**src/rtl/cipher_frame_rx_pkg.sv**
```systemverilog
// Shared definitions for the LFSR stream-cipher path (transmit and receive).
package cipher_pkg;

  // Feedback taps for x^8+x^6+x^5+x^4+1 in Fibonacci form: bits 7,5,4,3
  localparam logic [7:0] LFSR_TAPS     = 8'b1011_1000;
  // An all-zero seed would lock the LFSR, so it is replaced by this value
  localparam logic [7:0] SEED_ZERO_SUB = 8'h01;

  typedef enum logic [1:0] {
    S_SEED = 2'd0,
    S_LEN  = 2'd1,
    S_DATA = 2'd2
  } rx_state_t;

  // One keystream step: shift left, feed the XOR of the tapped bits into bit 0
  function automatic logic [7:0] lfsr_next(input logic [7:0] cur);
    return {cur[6:0], ^(cur & LFSR_TAPS)};
  endfunction

endpackage

```
**src/rtl/cipher_frame_rx_byte_fifo.sv**
```systemverilog
// Small synchronous FIFO with flush; full/empty are registered so that
// upstream ready logic sees a clean flop output.
module byte_fifo #(
  parameter int DEPTH = 4,
  parameter int WIDTH = 9
) (
  input  logic             clk,
  input  logic             rst_n,
  input  logic             flush,
  input  logic             push,
  input  logic [WIDTH-1:0] wdata,
  input  logic             pop,
  output logic [WIDTH-1:0] rdata,
  output logic             full,
  output logic             empty
);

  localparam int AW = $clog2(DEPTH);

  logic [WIDTH-1:0] mem [DEPTH];
  logic [AW-1:0]    wr_ptr;
  logic [AW-1:0]    rd_ptr;
  logic [AW:0]      count;
  logic [AW:0]      count_next;
  logic             do_push;
  logic             do_pop;

  // A push into a full FIFO is refused even when a pop happens alongside it
  assign do_push = push && !full;
  assign do_pop  = pop && !empty;

  // Head is forced to zero while empty so stale entries never leak out
  assign rdata = empty ? '0 : mem[rd_ptr];

  // Occupancy after this cycle's push/pop
  always_comb begin
    count_next = count;
    if (do_push && !do_pop) begin
      count_next = count + 1'b1;
    end else if (do_pop && !do_push) begin
      count_next = count - 1'b1;
    end
  end

  // Pointers, count and flags; reset and flush both empty the FIFO
  always_ff @(posedge clk) begin
    if (!rst_n || flush) begin
      wr_ptr <= '0;
      rd_ptr <= '0;
      count  <= '0;
      full   <= 1'b0;
      empty  <= 1'b1;
    end else begin
      if (do_push) begin
        wr_ptr <= wr_ptr + 1'b1;
      end
      if (do_pop) begin
        rd_ptr <= rd_ptr + 1'b1;
      end
      count <= count_next;
      full  <= (count_next == (AW + 1)'(DEPTH));
      empty <= (count_next == '0);
    end
  end

  // Storage array; contents need no reset because rdata is gated by empty
  always_ff @(posedge clk) begin
    if (do_push) begin
      mem[wr_ptr] <= wdata;
    end
  end

endmodule

```
**src/rtl/cipher_frame_rx.sv**
```systemverilog
// Receive-side frame decryptor: parses seed/length/payload, regenerates the
// keystream from the in-band seed and queues plaintext bytes for the consumer.
module cipher_frame_rx #(
  parameter int DEPTH = 4
) (
  input  logic       clk,
  input  logic       rst_n,
  input  logic       in_valid,
  output logic       in_ready,
  input  logic [7:0] in_data,
  input  logic       abort,
  output logic       out_valid,
  input  logic       out_ready,
  output logic [7:0] out_data,
  output logic       out_last,
  output logic       busy,
  output logic       frame_done
);

  import cipher_pkg::*;

  rx_state_t  state;
  rx_state_t  state_next;
  logic [7:0] lfsr;
  logic [7:0] remaining;
  logic       accept;
  logic       push;
  logic       done_next;
  logic       fifo_full;
  logic       fifo_empty;
  logic [8:0] fifo_head;

  // Next-state, handshake and completion decode; abort overrides everything
  always_comb begin
    state_next = state;
    in_ready   = 1'b0;
    accept     = 1'b0;
    push       = 1'b0;
    done_next  = 1'b0;
    case (state)
      S_SEED: begin
        in_ready = !abort;
        accept   = in_valid && in_ready;
        if (accept) begin
          state_next = S_LEN;
        end
      end
      S_LEN: begin
        in_ready = !abort;
        accept   = in_valid && in_ready;
        if (accept) begin
          if (in_data == 8'd0) begin
            done_next  = 1'b1;
            state_next = S_SEED;
          end else begin
            state_next = S_DATA;
          end
        end
      end
      S_DATA: begin
        in_ready = !abort && !fifo_full;
        accept   = in_valid && in_ready;
        if (accept) begin
          push = 1'b1;
          if (remaining == 8'd1) begin
            done_next  = 1'b1;
            state_next = S_SEED;
          end
        end
      end
      default: begin
        state_next = S_SEED;
      end
    endcase
    if (abort) begin
      state_next = S_SEED;
    end
  end

  // State register and the registered one-cycle completion pulse
  always_ff @(posedge clk) begin
    if (!rst_n) begin
      state      <= S_SEED;
      frame_done <= 1'b0;
    end else begin
      state      <= state_next;
      frame_done <= done_next;
    end
  end

  // Keystream generator and payload byte counter
  always_ff @(posedge clk) begin
    if (!rst_n) begin
      lfsr      <= 8'h00;
      remaining <= 8'd0;
    end else if (abort) begin
      remaining <= 8'd0;
    end else if (accept) begin
      case (state)
        S_SEED: lfsr <= (in_data == 8'h00) ? SEED_ZERO_SUB : in_data;
        S_LEN:  remaining <= in_data;
        S_DATA: begin
          lfsr      <= lfsr_next(lfsr);
          remaining <= remaining - 8'd1;
        end
        default: begin
          lfsr <= lfsr;
        end
      endcase
    end
  end

  byte_fifo #(
    .DEPTH(DEPTH),
    .WIDTH(9)
  ) u_fifo (
    .clk   (clk),
    .rst_n (rst_n),
    .flush (abort),
    .push  (push),
    .wdata ({remaining == 8'd1, in_data ^ lfsr}),
    .pop   (out_ready),
    .rdata (fifo_head),
    .full  (fifo_full),
    .empty (fifo_empty)
  );

  assign out_valid = !fifo_empty;
  assign out_data  = fifo_head[7:0];
  assign out_last  = fifo_head[8];
  assign busy      = (state != S_SEED);

endmodule
```
**config.mk**
```make
export PLATFORM = ihp-sg13g2
export DESIGN_NAME = cipher_frame_rx
export DESIGN_NICKNAME = d
export VERILOG_FILES = /design/src/rtl/cipher_frame_rx_pkg.sv /design/src/rtl/cipher_frame_rx_byte_fifo.sv /design/src/rtl/cipher_frame_rx.sv
export SDC_FILE = /design/constraint.sdc
export NUM_CORES = 1
export LEC_CHECK = 0
export BUFFER_PORTS_ARGS = -buffer_cell sg13g2_buf_2
export CORE_UTILIZATION = 35
export DETAILED_ROUTE_END_ITERATION = 6
export PLACE_DENSITY = 0.62
export SYNTH_ARGS = -nofsm -noshare
export SYNTH_HDL_FRONTEND = slang
export SYNTH_SLANG_ARGS = --single-unit
```
**constraint.sdc**
```tcl
create_clock -name clk -period 1.47 [get_ports clk]
set_clock_uncertainty 0.15 [all_clocks]
set_input_delay 0.147 -clock clk [delete_from_list [all_inputs] [get_ports clk]]
set_output_delay 0.147 -clock clk [all_outputs]
set_load 0.01 [all_outputs]
```
Yosys cells after proc, flatten, opt, wreduce, memory -nomap -nowiden
Memories as Yosys holds them, arrays and structs flattened. A register that Yosys moved wholly into a read port is not among the register bits.
Index checks and enable logic that the tools add are counted.
Storage, ports and cells
  bits in registers: 28
  RAM bits: 36
  input bits: 13
  output and inout port bits: 13
  word-level logic and storage cells: 77
  memories: 1
Memory list
  u_fifo.mem: depth 4, bits a word 9, rd ports 1, clocked after Yosys merged registers in 1, write ports 1, RTL line cipher_frame_rx_byte_fifo.sv:20  | logic [WIDTH-1:0] mem [DEPTH];
Operators by class
  $add $sub $neg: 5
  equality and inequality tests: 8
  multiplexer cells: 25
  bitwise operators: 3
  reductions and logical operators: 26
Operators by type and width (count)
  $pmux W8 S2: 2
  $mux W2: 7
  $mux W9: 1
  $eq A8 B1 Y1 const B: 1
  $logic_not A8 Y1: 1
  $mux W1: 8
  $mux W8: 1
  $reduce_xor A8 Y1: 1
  $sub A8 B1 Y8 const B: 1
  $xor A8 B8 Y8: 1
  $logic_and A1 B1 Y1: 7
  $logic_not A1 Y1: 6
  $mux W3: 2
  $ne A2 B2 Y1 const B: 3
  $pmux W1 S2: 3
  $pmux W2 S3: 1
  $reduce_bool A2 Y1: 3
  $add A2 B1 Y2 const B: 2
  $reduce_and A4 Y1: 1
  $reduce_or A2 Y1: 2
  $add A3 B1 Y3 const B: 1
  $eq A3 B3 Y1 const B: 1
  $logic_not A3 Y1: 1
  $reduce_and A3 Y1: 1
  other kinds (8): 9

Longest topological paths before layout
Gate-level depths: netlist of the first run.
  word-level depth: 11
  depth in mapped cells: 7
  gate-level depth less buffers: 5

By module
From an unflattened synthesis of the first run, not the netlist that was laid out.
Second synthesis, totals
  cell total of the unflattened synthesis: 312
  area, all modules: 6223.3 µm²
Modules (own cells, without submodules)
  byte_fifo: times used 1, cells an instance 159, area each 4013.5 µm², seq. area each 2302.5 µm²
  cipher_frame_rx: times used 1, cells an instance 153, area each 2209.9 µm², seq. area each 930.8 µm²

Least setup slack after synthesis of the first run
OpenSTA, ideal clock, no wires.
  kind: flip-flop to flip-flop
  start point: register state[0]
  end point: memory u_fifo.mem[1][3]
  library setup time: 0.122 ns
  arrival: 0.982 ns
  data required time: 1.198 ns
  path slack: 0.216 ns
  cell stages (with the launch flop): 8
  path buffers: 2
  clock period less this slack: 1.254 ns
  path through: dfrbpq_1 -> buf_8 -> nand2b_2 -> nor3_2 -> nand2_2 -> nor2_2 -> buf_8 -> mux2_1
Between the ends
  cells in the longest elaborated chain, start to end: 5
Ends and longest elaborated chain
  from (decl): RTL line cipher_frame_rx.sv:22  | rx_state_t state;
  from (signal assigned): RTL line cipher_frame_rx.sv:86  | state <= state_next;
  $eq A2 B2 Y1: RTL line cipher_frame_rx.sv:40  | case (state)
  $mux W1: RTL line cipher_frame_rx.sv:40
  $logic_and A1 B1 Y1: RTL line cipher_frame_rx_byte_fifo.sv:29  | assign do_push = push && !full;
  $mux W1: RTL line cipher_frame_rx_byte_fifo.sv:68  | if (do_push) begin
  $mux W1 (not written as such): RTL line cipher_frame_rx_byte_fifo.sv:69  | mem[wr_ptr] <= wdata;
  to (decl): RTL line cipher_frame_rx_byte_fifo.sv:20
Every way passes these cells.

Worst setup path in the final report of the first run
  start point: input port in_valid
  end point: register u_fifo.full
Between the ends
  cells in the longest elaborated chain, start to end: 9
  elaborated cells on any way between the ends: 10
  classes of those cells: eq/ne (1); mux (4); reduce/logical (5)
Ends and longest elaborated chain
  from (decl): RTL line cipher_frame_rx.sv:8  | input logic in_valid,
  $logic_and A1 B1 Y1 (*): RTL line cipher_frame_rx.sv:62  | accept = in_valid && in_ready;
  $mux W1 (*): RTL line cipher_frame_rx.sv:63  | if (accept) begin
  $mux W1 (*): RTL line cipher_frame_rx.sv:40
  $logic_and A1 B1 Y1 (*): RTL line cipher_frame_rx_byte_fifo.sv:29
  $logic_not A1 Y1: RTL line cipher_frame_rx_byte_fifo.sv:40  | end else if (do_pop && !do_push) begin
  $logic_and A1 B1 Y1: RTL line cipher_frame_rx_byte_fifo.sv:40
  $mux W3: RTL line cipher_frame_rx_byte_fifo.sv:40
  $mux W3 (*): RTL line cipher_frame_rx_byte_fifo.sv:38  | if (do_push && !do_pop) begin
  $eq A3 B3 Y1 (*): RTL line cipher_frame_rx_byte_fifo.sv:61  | full <= (count_next == (AW + 1)'(DEPTH));
  to (signal assigned): RTL line cipher_frame_rx_byte_fifo.sv:61
  to (decl): RTL line cipher_frame_rx_byte_fifo.sv:14  | output logic full,
Mark *: on every way between the ends. The rest lies on a longest branch, timed or not.
A chain may end at the register's enable or synchronous reset.

==> results.md, run 1 <==
- PortBufs: 25
- Largest net degree at the start of global routing: 17
- Synthesized flop and latch total: 66
- Vias in the first global route: approximately 2,600
- Internal reg-to-reg setup slack: 0.08 ns
- Clock buffer depth: 2
- Rows: 34
- H-tree Lvls: 4
- Well Taps: 0
- Vias: 2,438
- Mean cell area of the mapped netlist: 20.0 µm²
- Worst path bufs/invs: 2
- Crit path capture type: register
- Post-DR wirelength/cell: 21.6 µm
- R2r endpoint: u_fifo.full
- Root Driver: buf_4
- Hold Vio Cnt, Final: 0
- Clock latency on the worst-skew pair: 0.33 ns
- Reg2reg start: state[0]
- WP data arrival: 1.47 ns
- Final Cycle Share: 0.969
- Hold Path End: u_fifo.mem[3][2]
- Required time worst endpoint: 1.52 ns
- CP Max Fanout: 5
- Worst setup SP type: input port
- Filler instances: 1,029
- Crit path max-delay cell type: nor4_1
- RSZ-0062 raised after global routing: true
- Worst-path cell chain: dlygate4sd3_1 > buf_2 > nand2b_1 > nor4_1 > a22oi_1 > xor2_1 > nor3_2
- Via-to-Cell Ratio: 5.39
- Hold path depth: 3
- Crit path time final: about 1.4 ns
- Cell family with most CP delay: simple AND/OR/NAND/NOR gates
- Register area share after synthesis: 0.525
- Sink Count: 66
- Initial Util: 0.363
- Starting DRT DRC Count: 88
- CP Launch Point: in_valid
- Area Growth Syn to Fin: 24.1%
- 1st-pass router iterations: 4
- Slew Viols, Final: 0
- Maxcap violations: 0
- Area of the multi-input gates: 0.00274 mm²
- Final #Nets: 453
- Initial antenna violation count: 0
- Hold WC Path Type: input port to register
- Depth of the worst register-to-register path: 5
- Worst VDD drop: 0.00420 V
- Total power: 0.00405 W
- Setup CP Type: input port to register
- Worst Max-Slew Pin Slew: 0.343 ns
- Yosys cell types: 32
- ANT cells: 0
- Outcome: finished with violations
- Inst Count DP: just over 400
- Mapped Area: 0.00616 mm²
- DIE AREA: 0.0281 mm²
- GP Congestion: 0.476
- Routed Antenna Nets: 0
- WL final: 9740 µm
- Peak Freq: 0.702 GHz
- Failing checks: fanout limit
- Synth Instances: 308
- Pwr dens: 530 mW/mm²
- Area taken by flip-flops and latches: 0.00324 mm²
- IO Count: 26
- CTS tree: built
- CP peak stage delay: 0.35 ns
- DRC violations left: 0
- Number of max-fanout violations in the final report: 1
- Post-DP HPWL: approximately 7500 µm
- Global-route wire length before repair: 16,600 µm
- Leakage power: 615 nW
- Hold Crit Start: in_data[2]
- Die height: between 150 and 200 µm
- Rel. slew slack: 0.863
- Syn. warnings: 1
- Share of cells above drive strength 1: 0.144
- GRT Util Overall: 0.0518
- Post-Layout Cell Count: about 450
- Final count of negative-setup-slack endpoints: 0
- Reg clk slew, reported paths: ~0.030 ns
- Die Wd: 168 µm
- Total CTS buffers: 17
- Grt ovf: 0
- Area of the core: 0.0170 mm²
## cells by family after synthesis
logic type,after synthesis,synth area share
other,1,0.00118
DFF,66,0.525
muxes,45,0.162
xor gates and xnor gates,20,0.0471
buffers and inverters,21,0.0312
and+or+nand+nor,107,0.157
AOI/OAI and AO/OA,48,0.0768
## state kept, by name, summed over array words and instances (netlist names), named ones only
| name | count |
|---|---|
| frame_done | 1 |
| u_fifo.full | 1 |
| u_fifo.rd_ptr | 2 |
| state | 2 |
| u_fifo.wr_ptr | 2 |
| u_fifo.count | 3 |
| lfsr | 8 |
| remaining | 8 |
| u_fifo.mem | 36 |
| u_fifo.empty | 1 |
## metal layers
metal   track usage  part of all wire  wire (µm)  up-vias
Metal2        0.125              0.52       5060     1054
Metal1            -                 -          -     1353
Metal3       0.0860              0.46       4500       31
Metal4            0             0.018        177        0
Metal5            0                 0          0        -
## report_power, final
part / switching [W] / internal (W)
combinational: 0.0000969 / 0.0000945
clock: 0.000516 / 0.000847
sequential: 0.0000198 / 0.00248
## through the flow
step	setup TNS [ns]	worst slack [ns]	instance area, µm²	hold slack (ns)	util
after floorplan	0	0.216	6640	0.114	-
after global placement	0	0.0710	6980	0.140	0.411
after detailed placement	0	0.0229	6980	0.152	0.411
after CTS	0	0.0385	7600	0.00539	0.448
after global routing	-0.0227	-0.0194	7650	0.0184	0.451
final	0	0.0456	7650	0.0136	0.451
## layout make-up
class | instances | area share
sequential | 66 | 0.423
multi-input combinational | 220 | 0.358
timing repair buffer | 63 | 0.0911
tie | 66 | 0.0626
clock buffer | 17 | 0.0512
clock inverter | 14 | 0.00996
inverter | 6 | 0.00427
## worst register-to-register path: stages (launching register included)
cell and delay, ns:
dfrbpq_1 0.21, nand2b_2 0.17, nor4_1 0.33, a22oi_1 0.16
xor2_1 0.14, nor3_2 0.10
## cells in the final DEF (no fill, tap or decap)
cell type,instances
a21o_1,2
a21oi_1,15
a21oi_2,1
a221oi_1,4
a22oi_1,5
and2_1,19
buf_1,17
buf_16,1
buf_2,31
buf_4,3
buf_8,19
dfrbpq_1,64
dfrbpq_2,2
dlygate4sd3_1,9
inv_1,20
mux2_1,36
mux4_1,9
nand2_1,19
nand2_2,1
nand2b_1,10
nand2b_2,1
nand3_1,7
nand3b_1,1
nor2_1,24
nor2_2,1
nor2b_1,4
nor3_1,4
nor3_2,3
nor4_1,6
nor4_2,2
o21ai_1,21
or2_1,3
or3_1,2
tiehi,66
xnor2_1,8
xor2_1,12
## synth_stat cells
master,number,area [µm²]
a21o_1,2,25.4
a21oi_1,16,145
a221oi_1,4,58.1
a22oi_1,5,54.2
and2_1,19,172
buf_1,9,65.3
buf_2,2,18.1
buf_4,2,29.0
buf_8,2,47.2
dfrbpq_1,66,3230
inv_1,6,32.7
mux2_1,36,653
mux4_1,9,343
nand2_1,19,138
nand2_2,1,10.9
nand2b_1,10,90.7
nand2b_2,1,14.5
nand3_1,7,63.5
nand3b_1,1,12.7
nor2_1,24,174
nor2_2,1,10.9
nor2b_1,4,36.3
nor3_1,4,36.3
nor3_2,3,49.0
nor4_1,6,65.3
nor4_2,2,43.5
o21ai_1,21,191
or2_1,3,27.2
or3_1,2,25.4
tiehi,1,7.26
xnor2_1,8,116
xor2_1,12,174
## worst max-delay path by stage
stage | to | slack [ns] | depth (start not counted)
final | u_fifo.full | 0.05 | 7
after global routing | u_fifo.full | -0.02 | 7
after CTS | u_fifo.full | 0.04 | 8
after detailed placement | u_fifo.full | 0.02 | 7
after global placement | u_fifo.full | 0.07 | 7
after floorplan | u_fifo.mem[1][3] | 0.22 | 7
## what timing repair did
action	CTS	global route
setup buffers	0	4
pin swaps	0	4
cloned	0	0
setup endpoints to repair	2	17
hold buffers	9	0
resized for setup	1	4
endpoints found under the hold margin	16	0
No activity file was read; power rests on OpenSTA's default activity.
==> run 2, diff against run 1 <==
--- a/config.mk
+++ b/config.mk
@@ -5,10 +5,11 @@
 export SDC_FILE = /design/constraint.sdc
 export NUM_CORES = 1
 export LEC_CHECK = 0
-export BUFFER_PORTS_ARGS = -buffer_cell sg13g2_buf_2
+export BUFFER_PORTS_ARGS = -buffer_cell sg13g2_buf_1
 export CORE_UTILIZATION = 35
 export DETAILED_ROUTE_END_ITERATION = 6
 export PLACE_DENSITY = 0.62
+export RECOVER_POWER = 50
 export SYNTH_ARGS = -nofsm -noshare
 export SYNTH_HDL_FRONTEND = slang
 export SYNTH_SLANG_ARGS = --single-unit
==> results.md, run 2 (synthesis gave the netlist of run 1 again) <==
- Worst setup SP type: input port
- Max reg flops: 36
- RSZ-0062 raised after global routing: false
- Rel. slew slack: 0.874
- Hold Vio Cnt, Final: 0
- Area of the core: 0.0170 mm²
- Net load switching power: ~0.00065 W
- PortBufs: 25
- Pwr dens: 544 mW/mm²
- Combinational Power Share: 0.044
- Grt ovf: 0
- GRT Util Overall: 0.0534
- Rows: 34
- Global-route wire length before repair: 16,700 µm
- GP Congestion: about 0.48
- Sequential share of power: 0.615
- Cell-internal power: 0.00341 W
- Clock buffer depth: 2
- DIE AREA: 0.0281 mm²
- Starting DRT DRC Count: 144
- Via-to-Cell Ratio: ~5.6
- Leakage power: 622 nW
- Largest net degree at the start of global routing: 17
- Well Taps: 0
- Depth of the worst register-to-register path: 6
- DRC violations left: 0
- Post-DR wirelength/cell: 22.6 µm
- Vias in the first global route: around 2,700
- Post-Layout Cell Count: around 450
- Setup CP Type: input port to register
- Sink Count: 66
- Final count of negative-setup-slack endpoints: 0
- Reg clk slew, reported paths: 0.03 ns
- CP Max Fanout: 7
- Crit path capture type: register
- Area Growth Syn to Fin: 21.1%
- Required time worst endpoint: 1.54 ns
- CTS tree: built
- Final Cycle Share: 0.939
- Crit path time final: 1.38 ns
- Total power: 0.00406 W
- Placed cell areas: 0.00687 mm²
- Number of max-fanout violations in the final report: 1
- WL final: 10,100 µm
- ANT cells: 0
- Peak Freq: 0.725 GHz
- Final #Nets: 446
- Share of cells above drive strength 1: 0.0787
- Die height: 168 µm
- Internal reg-to-reg setup slack: around 0.11 ns
- Routed Antenna Nets: 0
- H-tree Lvls: 4
- Initial Util: 0.363
- Outcome: finished with violations
- 1st-pass router iterations: 4
- Initial antenna violation count: 0
- Post-route cell area: 0.00747 mm²
- Regs by FF count: u_fifo.mem (36), lfsr (8), remaining (8)
- Post-DP HPWL: 7620 µm
- Filler instances: 1,048
- Total CTS buffers: 17
- Total Neg Setup Slack: 0 ns
- Most frequent cells in the layout: 66 x tiehi, 65 x dfrbpq_1, 42 x buf_1, 36 x mux2_1, 24 x nor2_1
- Sw Share: 0.160
- Hold path depth: 5
- Worst Max-Slew Pin Slew: ~0.32 ns
- WP data arrival: 1.45 ns
- Root Driver: buf_4
- Most flops, register: u_fifo.mem
- Hold WC Path Type: input port to register
- IO Count: 26
- Failing checks: fanout limit
- Clk pwr share: 0.341
- Die Wd: 168 µm
- Clock latency on the worst-skew pair: 0.34 ns
- Commonest non-fill, non-tap cell in the layout: tiehi
- Inst Count DP: 406
- Worst VDD drop: 0.00787 V
- Slew Viols, Final: 0
- Vias: 2,482
- Maxcap violations: 0
## run 2: repair_timing
action / in CTS / in global routing
setup endpoints to repair: 6 / 36
resized for setup: 1 / 4
setup buffers: 0 / 1
pin swaps: 0 / 1
hold endpoints to repair: 11 / 0
hold buffers: 7 / 0
## run 2: path summary, 6_finish.rpt
kind	from	to
max reg2reg	state[1]	u_fifo.mem[2][6]
min reg2reg	remaining[7]	remaining[7]
max	abort	lfsr[3]
min	in_data[7]	lfsr[7]
## run 2: worst max-delay path, stage by stage
cell and delay, ns:
dlygate4sd3_1 0.36, buf_1 0.09, nand2b_2 0.15, buf_1 0.14, nor3_2 0.17, buf_1 0.18, nand3_1 0.11, o21ai_1 0.05
nor2_1 0.05
## run 2: final cells by class
cell class	count	area, µm²	share of cell area
sequential	66	3240	0.433
multi-input combinational	220	2740	0.367
timing repair buffer	56	508	0.0680
tie	66	479	0.0642
clock buffer	17	392	0.0525
clock inverter	14	76.2	0.0102
inverter	6	32.7	0.00437
## run 2: routing by layer
layer   track usage  vias to the layer above  routed length [µm]
Metal1            -                     1338                   -
Metal2        0.132                     1098                5220
Metal3       0.0865                       46                4630
Metal4            0                        0                 227
Metal5            0                        -                   0
## run 2: power by group through the flow
stage / clock network (W) / registers, W / logic, W
floorplan: 0 / 0.00252 / 0.000127
global placement: 0 / 0.00252 / 0.000166
detailed placement: 0 / 0.00252 / 0.000168
CTS: 0.00141 / 0.00250 / 0.000181
global route: 0.00150 / 0.00250 / 0.000204
finish: 0.00138 / 0.00250 / 0.000181
## run 2: per-stage QoR
step / util / hold slack, ns / worst slack [ns]
finish: 0.440 / 0.0176 / 0.0901
global route: 0.440 / 0.0205 / 0.00805
CTS: 0.440 / 0.00456 / 0.0178
detailed placement: 0.405 / 0.147 / 0.0233
global placement: 0.405 / 0.140 / 0.0749
floorplan: - / 0.114 / 0.216
==> run 3, diff against run 2 <==
--- a/config.mk
+++ b/config.mk
@@ -7,6 +7,7 @@
 export LEC_CHECK = 0
 export BUFFER_PORTS_ARGS = -buffer_cell sg13g2_buf_1
 export CORE_UTILIZATION = 35
+export CTS_CLUSTER_DIAMETER = 30
 export DETAILED_ROUTE_END_ITERATION = 6
 export PLACE_DENSITY = 0.62
 export RECOVER_POWER = 50
==> constraint.sdc (replaced) <==
create_clock -name clk -period 1.45 [get_ports clk]
set_clock_uncertainty 0.15 [all_clocks]
set_input_delay 0.145 -clock clk [delete_from_list [all_inputs] [get_ports clk]]
set_output_delay 0.145 -clock clk [all_outputs]
set_load 0.01 [all_outputs]
==> results.md, run 3 (synthesis gave the netlist of run 1 again) <==
- Largest net degree at the start of global routing: 17
- Crit path max-delay cell type: mux4_1
- Area of the core: 0.0170 mm²
- Global-route wire length before repair: roughly 16,000 µm
- Area Growth Syn to Fin: 22.2%
- Total CTS buffers: 17
- DRC violations left: 0
- Reg2reg start: state[1]
- Clock latency on the worst-skew pair: 0.33 ns
- Setup CP Type: register to output port
- Grt ovf: 0
- Die height: 168 µm
- GRT Util Overall: 0.0520
- Most frequent cells in the layout: 66 x tiehi, 65 x dfrbpq_1, 43 x buf_1, 36 x mux2_1, 24 x nor2_1
- Number of max-fanout violations in the final report: 1
- WP data arrival: 1.08 ns
- Setup ws final: 0.0799 ns
- Placed cell areas: 0.00692 mm²
- ANT cells: 0
- Outcome: finished with violations
- Regs by FF count: u_fifo.mem (36), lfsr (8), remaining (8)
- CP Max Fanout: 8
- Critical Path Sink: out_data[2]
- Peak Freq: 0.730 GHz
- Post-DR wirelength/cell: 22.1 µm
- Reg clk slew, reported paths: 0.03 ns
- Well Taps: 0
- Initial Util: 0.363
- Leakage power: 626 nW
- CP peak stage delay: 0.25 ns
- Rel. slew slack: 0.852
- H-tree Lvls: 4
- Sink Count: 66
- Root Driver: buf_4
- Total Neg Setup Slack: 0 ns
- Clock buffer depth: 2
- Initial antenna violation count: 0
- Worst setup SP type: register
- GP Congestion: roughly 0.48
- Maxcap violations: 0
- CTS tree: built
- DIE AREA: 0.0281 mm²
- Final count of negative-setup-slack endpoints: 0
- Pwr dens: about 550 mW/mm²
- Die Wd: 168 µm
- Filler instances: 1,014
- Vias in the first global route: around 2,600
- Internal reg-to-reg setup slack: 0.12 ns
- Required time worst endpoint: 1.15 ns
- Final Cycle Share: 0.945
- Worst-path cell chain: buf_8 > mux4_1 > and2_1 > buf_1
- Failing checks: fanout limit
- Starting DRT DRC Count: 145
- Vias: 2,458
- Crit path capture type: output port
- Max reg flops: 36
- Worst VDD drop: 0.00371 V
- Worst Max-Slew Pin Slew: between 0.3 and 0.4 ns
- Depth of the worst register-to-register path: 7
- WL final: 9890 µm
- Most flops, register: u_fifo.mem
- Routed Antenna Nets: 0
- Via-to-Cell Ratio: between 5 and 6
- Hold WC Path Type: input port to register
- Commonest non-fill, non-tap cell in the layout: tiehi
- Hold Vio Cnt, Final: 0
- 1st-pass router iterations: 4
- Setup WS pre-CTS: about 0.008 ns
- Final #Nets: 449
- Core Util, Final: 0.444
- R2r endpoint: u_fifo.mem[1][4]
- Slew Viols, Final: 0
- IO Count: 26
- Share of cells above drive strength 1: 0.0759
- RSZ-0062 raised after global routing: false
- PortBufs: 25
- Post-route cell area: approximately 0.0075 mm²
- Post-DP HPWL: 7560 µm
- Crit path time final: 1.37 ns
- Rows: 34
## run 3: power by group
group / total [W] / internal, W / switching, W
clock network: 0.00140 / 0.000860 / 0.000537
logic: 0.000185 / 0.0000880 / 0.0000970
registers: 0.00253 / 0.00251 / 0.0000197
## run 3: final cells by class
class,count,area [µm²],share of cell area
clock buffers,17,392,0.0520
flip-flops and latches,66,3240,0.430
clock inverters,14,76.2,0.0101
repair buffers,59,584,0.0776
multi-input cells,220,2730,0.363
tie cells,66,479,0.0636
inverters,6,32.7,0.00434
## run 3: worst min-delay path by stage
| stage | start | endpoint | slack (ns) | cells past startpoint |
|---|---|---|---|---|
| 4_1_cts | in_data[0] | remaining[0] | 0.02 | 4 |
| 5_1_grt | in_data[0] | remaining[0] | 0.03 | 4 |
| 2_1_floorplan | in_valid | state[0] | 0.11 | 2 |
| 3_5_place_dp | remaining[7] | remaining[7] | 0.15 | 2 |
| 3_3_place_gp | remaining[7] | remaining[7] | 0.14 | 2 |
| 6_report | in_data[2] | u_fifo.mem[3][2] | 0.02 | 3 |
## run 3: worst max-delay path: cells and delay by family, from the launching register on
family                 cells  cell delay, ns
buffers and inverters      2            0.19
AND/OR/NAND/NOR            1            0.08
multiplexers               1            0.25
flip-flops                 1            0.21
## run 3: through the flow
stage               power, W  hold WS [ns]  std cells
global route         0.00426        0.0299        448
global placement     0.00272         0.140        408
CTS                  0.00415        0.0158        447
finish               0.00412        0.0163        448
floorplan            0.00268         0.112        373
detailed placement   0.00273         0.148        408
## run 3: timing repair
| action | in CTS | in global routing |
|---|---|---|
| setup buffers | 0 | 1 |
| hold endpoints to repair | 14 | 0 |
| cloned | 0 | 0 |
| hold buffers | 8 | 0 |
| gates resized for setup | 1 | 3 |
| pin swaps | 0 | 1 |
| setup endpoints to repair | 8 | 14 |
## run 3: routing by layer
metal   vias up  share of wire  track usage  wire length (µm)
Metal4        0          0.011     0.000324               112
Metal2     1090           0.52        0.128              5160
Metal5        -              0            0                 0
Metal1     1343              -            -                 -
Metal3       25           0.47       0.0844              4620
